===== src/rtl/ddr_app_pkg.sv =====
// Shared definitions for the DDR read/write apps on the MIG native interface:
// command encodings, app FSM states and default widths.
package ddr_app_pkg;

  localparam logic [2:0] CMD_WRITE = 3'b000;
  localparam logic [2:0] CMD_READ  = 3'b001;

  localparam int DEF_ADDR_W  = 28;
  localparam int DEF_DATA_W  = 128;
  localparam int DEF_BURST_L = 8;
  localparam int DEF_BL_W    = 8;

  typedef enum logic [0:0] {
    IDLE = 1'b0,
    WR   = 1'b1
  } app_state_t;

endpackage


===== src/rtl/ddr_wrapp_if.sv =====
// Bundle of the system-side request/stream signals and the MIG native write port.
// The master drives requests, data and MIG readies; the slave is the write app.
interface ddr_wrapp_if
  import ddr_app_pkg::*;
#(
  parameter int ADDR_W = DEF_ADDR_W,
  parameter int DATA_W = DEF_DATA_W,
  parameter int BL_W   = DEF_BL_W
);
  logic              en;
  logic [BL_W-1:0]   bl;
  logic [ADDR_W-1:0] addr;
  logic [DATA_W-1:0] dat_i;
  logic              dat_vld;
  logic              dat_rdy;
  logic              done;
  logic              busy;

  logic [2:0]          app_cmd;
  logic [ADDR_W-1:0]   app_addr;
  logic                app_en;
  logic                app_rdy;
  logic [DATA_W-1:0]   app_wdf_data;
  logic                app_wdf_wren;
  logic                app_wdf_end;
  logic [DATA_W/8-1:0] app_wdf_mask;
  logic                app_wdf_rdy;

  modport master (
    output en, bl, addr, dat_i, dat_vld, app_rdy, app_wdf_rdy,
    input  dat_rdy, done, busy, app_cmd, app_addr, app_en,
           app_wdf_data, app_wdf_wren, app_wdf_end, app_wdf_mask
  );

  modport slave (
    input  en, bl, addr, dat_i, dat_vld, app_rdy, app_wdf_rdy,
    output dat_rdy, done, busy, app_cmd, app_addr, app_en,
           app_wdf_data, app_wdf_wren, app_wdf_end, app_wdf_mask
  );
endinterface


===== src/rtl/ddr_wrapp.sv =====
// MIG write app: one data beat + one write command per burst; first beat 1 cycle after en, done at N+2.
// Backpressure: app_wdf_rdy/dat_vld stall the data counter, app_rdy stalls the command counter and address.
module ddr_wrapp
  import ddr_app_pkg::*;
#(
  parameter int ADDR_W  = DEF_ADDR_W,
  parameter int DATA_W  = DEF_DATA_W,
  parameter int BURST_L = DEF_BURST_L,
  parameter int BL_W    = DEF_BL_W
) (
  input logic        clk,
  input logic        rst_n,
  ddr_wrapp_if.slave bus
);

  app_state_t        state;
  logic [BL_W-1:0]   bl_reg;
  logic [BL_W-1:0]   wcnt;
  logic [BL_W-1:0]   ccnt;
  logic [ADDR_W-1:0] cmd_addr;
  logic              done_q;

  logic in_wr;
  logic dat_rdy;
  logic wr_fire;
  logic cmd_en;
  logic cmd_fire;

  assign in_wr    = (state == WR);
  assign dat_rdy  = in_wr & bus.app_wdf_rdy & (wcnt < bl_reg);
  assign wr_fire  = bus.dat_vld & dat_rdy;
  // Command k waits until beat k is already in the MIG write FIFO.
  assign cmd_en   = in_wr & (ccnt < wcnt);
  assign cmd_fire = cmd_en & bus.app_rdy;

  assign bus.dat_rdy      = dat_rdy;
  assign bus.app_wdf_wren = wr_fire;
  assign bus.app_wdf_end  = wr_fire;
  assign bus.app_wdf_data = bus.dat_i;
  assign bus.app_wdf_mask = '0;
  assign bus.app_cmd      = CMD_WRITE;
  assign bus.app_en       = cmd_en;
  assign bus.app_addr     = cmd_addr;
  assign bus.busy         = in_wr;
  assign bus.done         = done_q;

  always_ff @(posedge clk or negedge rst_n) begin
    if (!rst_n) begin
      state    <= IDLE;
      done_q   <= 1'b0;
      bl_reg   <= BL_W'(1);
      wcnt     <= '0;
      ccnt     <= '0;
      cmd_addr <= '0;
    end else begin
      done_q <= 1'b0;
      if (state == IDLE) begin
        if (bus.en && (bus.bl != '0)) begin
          state    <= WR;
          bl_reg   <= bus.bl;
          cmd_addr <= bus.addr;
          wcnt     <= '0;
          ccnt     <= '0;
        end
      end else begin
        if (wr_fire) begin
          wcnt <= wcnt + 1'b1;
        end
        if (cmd_fire) begin
          ccnt     <= ccnt + 1'b1;
          cmd_addr <= cmd_addr + ADDR_W'(BURST_L);
          if (ccnt == bl_reg - 1'b1) begin
            state  <= IDLE;
            done_q <= 1'b1;
          end
        end
      end
    end
  end

endmodule


===== src/flat_wrapper.sv =====
// flat-port wrapper written by rule: the top's interface ports become plain ports
module ddr_wrapp_flat import ddr_app_pkg::*;
#(
  parameter int ADDR_W  = DEF_ADDR_W,
  parameter int DATA_W  = DEF_DATA_W,
  parameter int BURST_L = DEF_BURST_L,
  parameter int BL_W    = DEF_BL_W
)
  (clk, rst_n, bus_en, bus_bl, bus_addr, bus_dat_i, bus_dat_vld, bus_app_rdy, bus_app_wdf_rdy, bus_dat_rdy, bus_done, bus_busy, bus_app_cmd, bus_app_addr, bus_app_en, bus_app_wdf_data, bus_app_wdf_wren, bus_app_wdf_end, bus_app_wdf_mask);
  ddr_wrapp_if #(.ADDR_W(ADDR_W), .DATA_W(DATA_W), .BL_W(BL_W)) bus_i ();
  input logic clk;
  input logic rst_n;
  input wire logic [$bits(bus_i.en)-1:0] bus_en;
  input wire logic [$bits(bus_i.bl)-1:0] bus_bl;
  input wire logic [$bits(bus_i.addr)-1:0] bus_addr;
  input wire logic [$bits(bus_i.dat_i)-1:0] bus_dat_i;
  input wire logic [$bits(bus_i.dat_vld)-1:0] bus_dat_vld;
  input wire logic [$bits(bus_i.app_rdy)-1:0] bus_app_rdy;
  input wire logic [$bits(bus_i.app_wdf_rdy)-1:0] bus_app_wdf_rdy;
  output wire logic [$bits(bus_i.dat_rdy)-1:0] bus_dat_rdy;
  output wire logic [$bits(bus_i.done)-1:0] bus_done;
  output wire logic [$bits(bus_i.busy)-1:0] bus_busy;
  output wire logic [$bits(bus_i.app_cmd)-1:0] bus_app_cmd;
  output wire logic [$bits(bus_i.app_addr)-1:0] bus_app_addr;
  output wire logic [$bits(bus_i.app_en)-1:0] bus_app_en;
  output wire logic [$bits(bus_i.app_wdf_data)-1:0] bus_app_wdf_data;
  output wire logic [$bits(bus_i.app_wdf_wren)-1:0] bus_app_wdf_wren;
  output wire logic [$bits(bus_i.app_wdf_end)-1:0] bus_app_wdf_end;
  output wire logic [$bits(bus_i.app_wdf_mask)-1:0] bus_app_wdf_mask;
  assign bus_i.en = bus_en;
  assign bus_i.bl = bus_bl;
  assign bus_i.addr = bus_addr;
  assign bus_i.dat_i = bus_dat_i;
  assign bus_i.dat_vld = bus_dat_vld;
  assign bus_i.app_rdy = bus_app_rdy;
  assign bus_i.app_wdf_rdy = bus_app_wdf_rdy;
  assign bus_dat_rdy = bus_i.dat_rdy;
  assign bus_done = bus_i.done;
  assign bus_busy = bus_i.busy;
  assign bus_app_cmd = bus_i.app_cmd;
  assign bus_app_addr = bus_i.app_addr;
  assign bus_app_en = bus_i.app_en;
  assign bus_app_wdf_data = bus_i.app_wdf_data;
  assign bus_app_wdf_wren = bus_i.app_wdf_wren;
  assign bus_app_wdf_end = bus_i.app_wdf_end;
  assign bus_app_wdf_mask = bus_i.app_wdf_mask;
  ddr_wrapp #(.ADDR_W(ADDR_W), .DATA_W(DATA_W), .BURST_L(BURST_L), .BL_W(BL_W)) u_core (.clk(clk), .rst_n(rst_n), .bus(bus_i));
endmodule

===== config.mk =====
export PLATFORM = ihp-sg13g2
export DESIGN_NAME = ddr_wrapp_flat
export DESIGN_NICKNAME = d
export VERILOG_FILES = /design/src/rtl/ddr_app_pkg.sv /design/src/rtl/ddr_wrapp_if.sv /design/src/rtl/ddr_wrapp.sv /design/src/flat_wrapper.sv
export SDC_FILE = /design/constraint.sdc
export NUM_CORES = 1
export LEC_CHECK = 0
export BUFFER_PORTS_ARGS = -buffer_cell sg13g2_buf_2
export CELL_PAD_IN_SITES_DETAIL_PLACEMENT = 0
export CELL_PAD_IN_SITES_GLOBAL_PLACEMENT = 1
export CORE_ASPECT_RATIO = 1.75
export CORE_UTILIZATION = 31
export CTS_CLUSTER_DIAMETER = 100
export DETAILED_ROUTE_END_ITERATION = 8
export MAX_ROUTING_LAYER = Metal4
export PLACE_DENSITY_LB_ADDON = 0.25
export SKIP_CTS_REPAIR_TIMING = 1
export SLEW_MARGIN = 15
export SYNTH_ARGS = -nofsm -noshare
export SYNTH_HDL_FRONTEND = slang
export SYNTH_SLANG_ARGS = --single-unit

===== constraint.sdc =====
create_clock -name clk -period 2.9 [get_ports clk]
set_input_delay 0.29 -clock clk [delete_from_list [all_inputs] [get_ports clk]]
set_output_delay 0.29 -clock clk [all_outputs]
set_load 0.02 [all_outputs]

### After elaboration in Yosys (flattened, before gate mapping)

Index checks and enable logic that the tools add are counted.

* flip-flop bits (word level): 54
* input bits: 170
* output and inout bits: 181
* logic and storage cells: 42

* $add $sub $neg: 4
* magnitude comparators: 2
* eq/ne operators: 3
* multiplexer cells: 15
* bitwise operators: 6
* reductions and logical operators: 6

Operator list (number)
* 2-to-1 mux 28 bit: 3
* 2-to-1 mux 8 bit: 5
* adder 28 x 4 -> 28 bit (second input constant): 1
* adder 8 x 1 -> 8 bit (second input constant): 2
* less-than comparator 8 bit: 2
* == test 8 bit: 1
* nonzero test 8 bit: 1
* subtractor 8 x 1 -> 8 bit (second input constant): 1
* 2-to-1 mux 1 bit: 7
* AND reduction 2 bit: 3
* AND 1 bit: 5
* inequality test 2 bit (second input constant): 2
* nonzero test 2 bit: 1
* logical AND 1 bit: 1
* NOT 1 bit: 1

### Longest topological paths before layout

* depth in word-level cells: 5
* gate-level depth with buffers: 9

### Least setup slack after synthesis

OpenSTA, ideal clock, no wires.

* path kind: reg2out
* start: register u_core.bl_reg[0]
* end: output port bus_app_wdf_wren
* data arrival time: 1.169 ns
* required time: 2.610 ns
* path slack: 1.441 ns
* cell stages (with the launch flop): 7
* path through: dfrbpq_1 -> or2_1 -> a221oi_1 -> o21ai_1 -> a21o_1 -> a21oi_1 -> buf_1

* cells in the longest elaborated chain, start to end: 3

Ends and longest elaborated chain
* from (decl): line ddr_wrapp.sv:17 `logic [BL_W-1:0] bl_reg;`
* from (signal assigned): line ddr_wrapp.sv:60 `bl_reg <= bus.bl;`
* less-than comparator 8 bit: line ddr_wrapp.sv:30 `assign dat_rdy = in_wr & bus.app_wdf_rdy & (wcnt < bl_reg);`
* AND 1 bit: line ddr_wrapp.sv:30
* AND 1 bit: line ddr_wrapp.sv:31 `assign wr_fire = bus.dat_vld & dat_rdy;`
* to (decl): line flat_wrapper.sv:27 `output wire logic [$bits(bus_i.app_wdf_wren)-1:0] bus_app_wdf_wren;`

No other way between the ends.

### Worst setup path after layout

* start: register u_core.wcnt[4]
* end: register u_core.cmd_addr[27], in the netlist u_core.bus.app_addr[27]

* cells in the longest elaborated chain, start to end: 5

Ends and longest elaborated chain
* from (decl): line ddr_wrapp.sv:18 `logic [BL_W-1:0] wcnt;`
* from (signal assigned): line ddr_wrapp.sv:67 `wcnt <= wcnt + 1'b1;`
* less-than comparator 8 bit: line ddr_wrapp.sv:33 `assign cmd_en = in_wr & (ccnt < wcnt);`
* AND 1 bit: line ddr_wrapp.sv:33
* AND 1 bit: line ddr_wrapp.sv:34 `assign cmd_fire = cmd_en & bus.app_rdy;`
* inequality test 2 bit (no source line)
* AND reduction 2 bit (no source line)
* to (signal assigned): line ddr_wrapp.sv:61 `cmd_addr <= bus.addr;`
* to (signal assigned): line ddr_wrapp.sv:71 `cmd_addr <= cmd_addr + ADDR_W'(BURST_L);`
* to (decl): line ddr_wrapp.sv:20 `logic [ADDR_W-1:0] cmd_addr;`

No other way between the ends.
A chain may end at the register's enable or synchronous reset.

==> run metrics <==
outcome=finished, final reports clean; net switching share of the total power=0.195; post-detailed-route count of antenna-violating nets=0; share of Yosys cell area claimed by the top area cell type=0.387; cell with the most instances after synthesis=buf_1; YS warnings=1; Die Span X=approximately 150 um; average wire per standard cell=33.8 um; Sw Pwr=0.330 mW; total detailed-routing wirelength=17100 um; number of register bits inferred by synthesis=54; number of max-slew violations in the final report=0; type of destination of the critical path=flop; routability congestion estimate from global placement=0.672; critical path, cell by cell=inv_1 -> a221oi_1 -> and3_1 -> a21o_1 -> buf_1 -> buf_1 -> and4_1 -> a21oi_1 -> nand2_1; Inserted Clock Buffers=9; first-pass iteration count of the detailed router=4; clock network fraction of total power=0.251; Max Buffers Root-to-Sink=2; fraction of final layout cells sized beyond drive strength 1=0.170; start-to-end type of the worst setup path=reg -> reg; final setup violation count=0; slack of the worst reg-to-reg path=1120 ps; Metal2 track demand over resource in global routing=0.162; Arrival @ worst endpoint=1850 ps; Metal3 usage in global routing=0.0967; Iteration-0 DRC Markers=approximately 130; number of maximum-capacitance constraint violations=0; highest achievable clock rate=562 MHz; layout overhead on the synthesized area=0.318%; fraction of the cycle the final worst path needs=0.614; clock input transition at the sequential cells of the worst setup and hold paths=30 ps; Clock Skews=4.14 ps; share of total power in combinational logic=0.109; dominant combinational cell family by area after synthesis=simple AND/OR/NAND/NOR gates; initial core utilization=0.317; first-pass GRT wire length=about 25000 um; count of endpoints failing hold in the final timing report=0; Num Clock Sinks=54; GRT Overall Usage=0.0916; number of port buffers=75; total negative slack=0 ps; CP Max Fanout=8; worst slack on hold paths=257 ps; most used flip-flop cell after synthesis=dfrbpq_1; depth of the CTS H-tree=3; post-layout net count=roughly 680; most used standard cells in the synthesized netlist=161 x buf_1, 54 x dfrbpq_1, 44 x nand2_1; cells taking the most area after synthesis=dfrbpq_1 39%, buf_1 17%, o21ai_1 5.4%; peak per-stage delay on the critical path=280 ps; clock tree from TritonCTS=done; sequential-to-total area share from yosys stat=0.387; number of flip-flops in the largest register=28; clock tree root buffer cell=buf_8; sequential group share of total power=0.640; post-synthesis cell count=539; detailed placement HPWL=13800 um; worst-case headroom to the max-slew limit=0.873; # diodes=0; GR Overflow Total=0; most used routing layer=Metal2; proportion of synthesized area in mux cells=0.0292; row cnt=51; cell area after synthesis=6840 sq um; count of cell types in the netlist=30; Peak supply drop=1840 uV; final worst path period need=1780 ps; total power divided by cell area=246 nW/um^2; maximum number of pins on one net before global-route repair=9; setup repair after global routing missed its margin=no; number of fillers in the final layout=1480; area leader, netlist=dfrbpq_1; drt via density=6.49; xor-xnor portion of the synthesized cell area=0.0170; design internal power=1.36 mW; I/O pin count=between 300 and 400; area enclosed by the die boundary=34100 sq um; later-pin clock latency in the skew report=180 ps; antenna violations before repair=0; Global Route Metal4 Usage=0.0153; DRC errors left=0; max-fanout violation count=0; synthesized-area fraction occupied by and/or/nand/nor cells=0.220; placeable core area=around 22000 sq um; vertical die dimension=232 um; most prevalent standard cell on the critical path=buf_1; cell with the biggest individual delay on the critical path=dfrbpq_1; measured slew at the worst slew-check pin=318 ps; mean instance size in the synthesized netlist=12.7 sq um; startpoint class of the critical path=flop; number of global-route vias before repair=3345; required arrival time at the worst endpoint=around 3000 ps; fraction of the mapped netlist area in compound gates=0.150; vias post-DR=approximately 3300; type of the worst min-delay path=in -> reg; Taps Inserted=0; Static Leakage=between 900 and 1000 nW
[area by class of cell]
type | instances | area, sq um | area share
tie | 19 | 138 | 0.0201
timing repair buffer | 101 | 869 | 0.127
clock inverter | 2 | 10.9 | 0.00159
multi-input combinational | 295 | 2850 | 0.416
sequential | 54 | 2650 | 0.385
inverter | 25 | 136 | 0.0198
clock buffer | 9 | 212 | 0.0309
[power by group through the flow]
stage	combinational, mW	clock, mW	sequential [mW]
final	0.184	0.423	1.08
after global routing	0.202	0.463	1.08
after CTS	0.184	0.434	1.08
after detailed placement	0.183	0	1.09
after global placement	0.181	0	1.09
after floorplan	0.209	0	1.09
[path summary, 6_finish.rpt]
kind / startpoint / end / depth (start not counted)
worst max-delay path: u_core.wcnt[4] / u_core.bus.app_addr[27] / 9
worst min-delay path: bus_bl[0] / u_core.bl_reg[0] / 2
worst max register to register: u_core.wcnt[4] / u_core.bus.app_addr[27] / 9
worst min register to register: u_core.bus.app_addr[2] / u_core.bus.app_addr[2] / 1
max in group asynchronous: rst_n / u_core.bus.app_addr[5] / 4
min in group asynchronous: rst_n / u_core.wcnt[6] / 1
[critical path, delay by kind of cell (launching register included)]
family	cells	cell delay [ps]
AOI/OAI and AO/OA	3	470
buffers and inverters	3	510
DFF	1	280
and+or+nand+nor	3	400
[cell families (layout without fill, tap and decap cells)]
| logic type | Yosys count | in the layout |
|---|---|---|
| flops | 54 | 54 |
| simple gates | 175 | 175 |
| other cells | 1 | 19 |
| xor+xnor | 8 | 8 |
| compound gates | 101 | 101 |
| buf+inv | 189 | 137 |
| mux | 11 | 11 |
[cells in the final DEF, fill, tap and decap left out, types with 17 or more instances in the layout]
| cell | n |
|---|---|
| a22oi_1 | 17 |
| a21oi_1 | 25 |
| dfrbpq_1 | 54 |
| o21ai_1 | 41 |
| nand2_1 | 44 |
| nor2_1 | 40 |
| tielo | 19 |
| buf_2 | 75 |
| inv_1 | 27 |
| nand3_1 | 19 |
| buf_1 | 26 |
[through the flow]
stage	total power, mW	cell area (sq um)	setup WS, ps	util	cells
floorplan	1.30	6970	1440	-	557
global placement	1.27	6640	1030	0.308	494
detailed placement	1.27	6640	1050	0.308	494
CTS	1.70	6860	1110	0.318	505
global route	1.75	6860	965	0.318	505
finish	1.69	6860	1120	0.318	505
[routing by layer]
metal   routed length (um)  vias to the layer above  share of wire
Metal1                   -                     1623              -
Metal2                8870                     1524           0.52
Metal3                7310                      131           0.43
Metal4                 884                        0          0.052
Metal5                   0                        -              0
No activity file was read; power rests on OpenSTA's default activity.
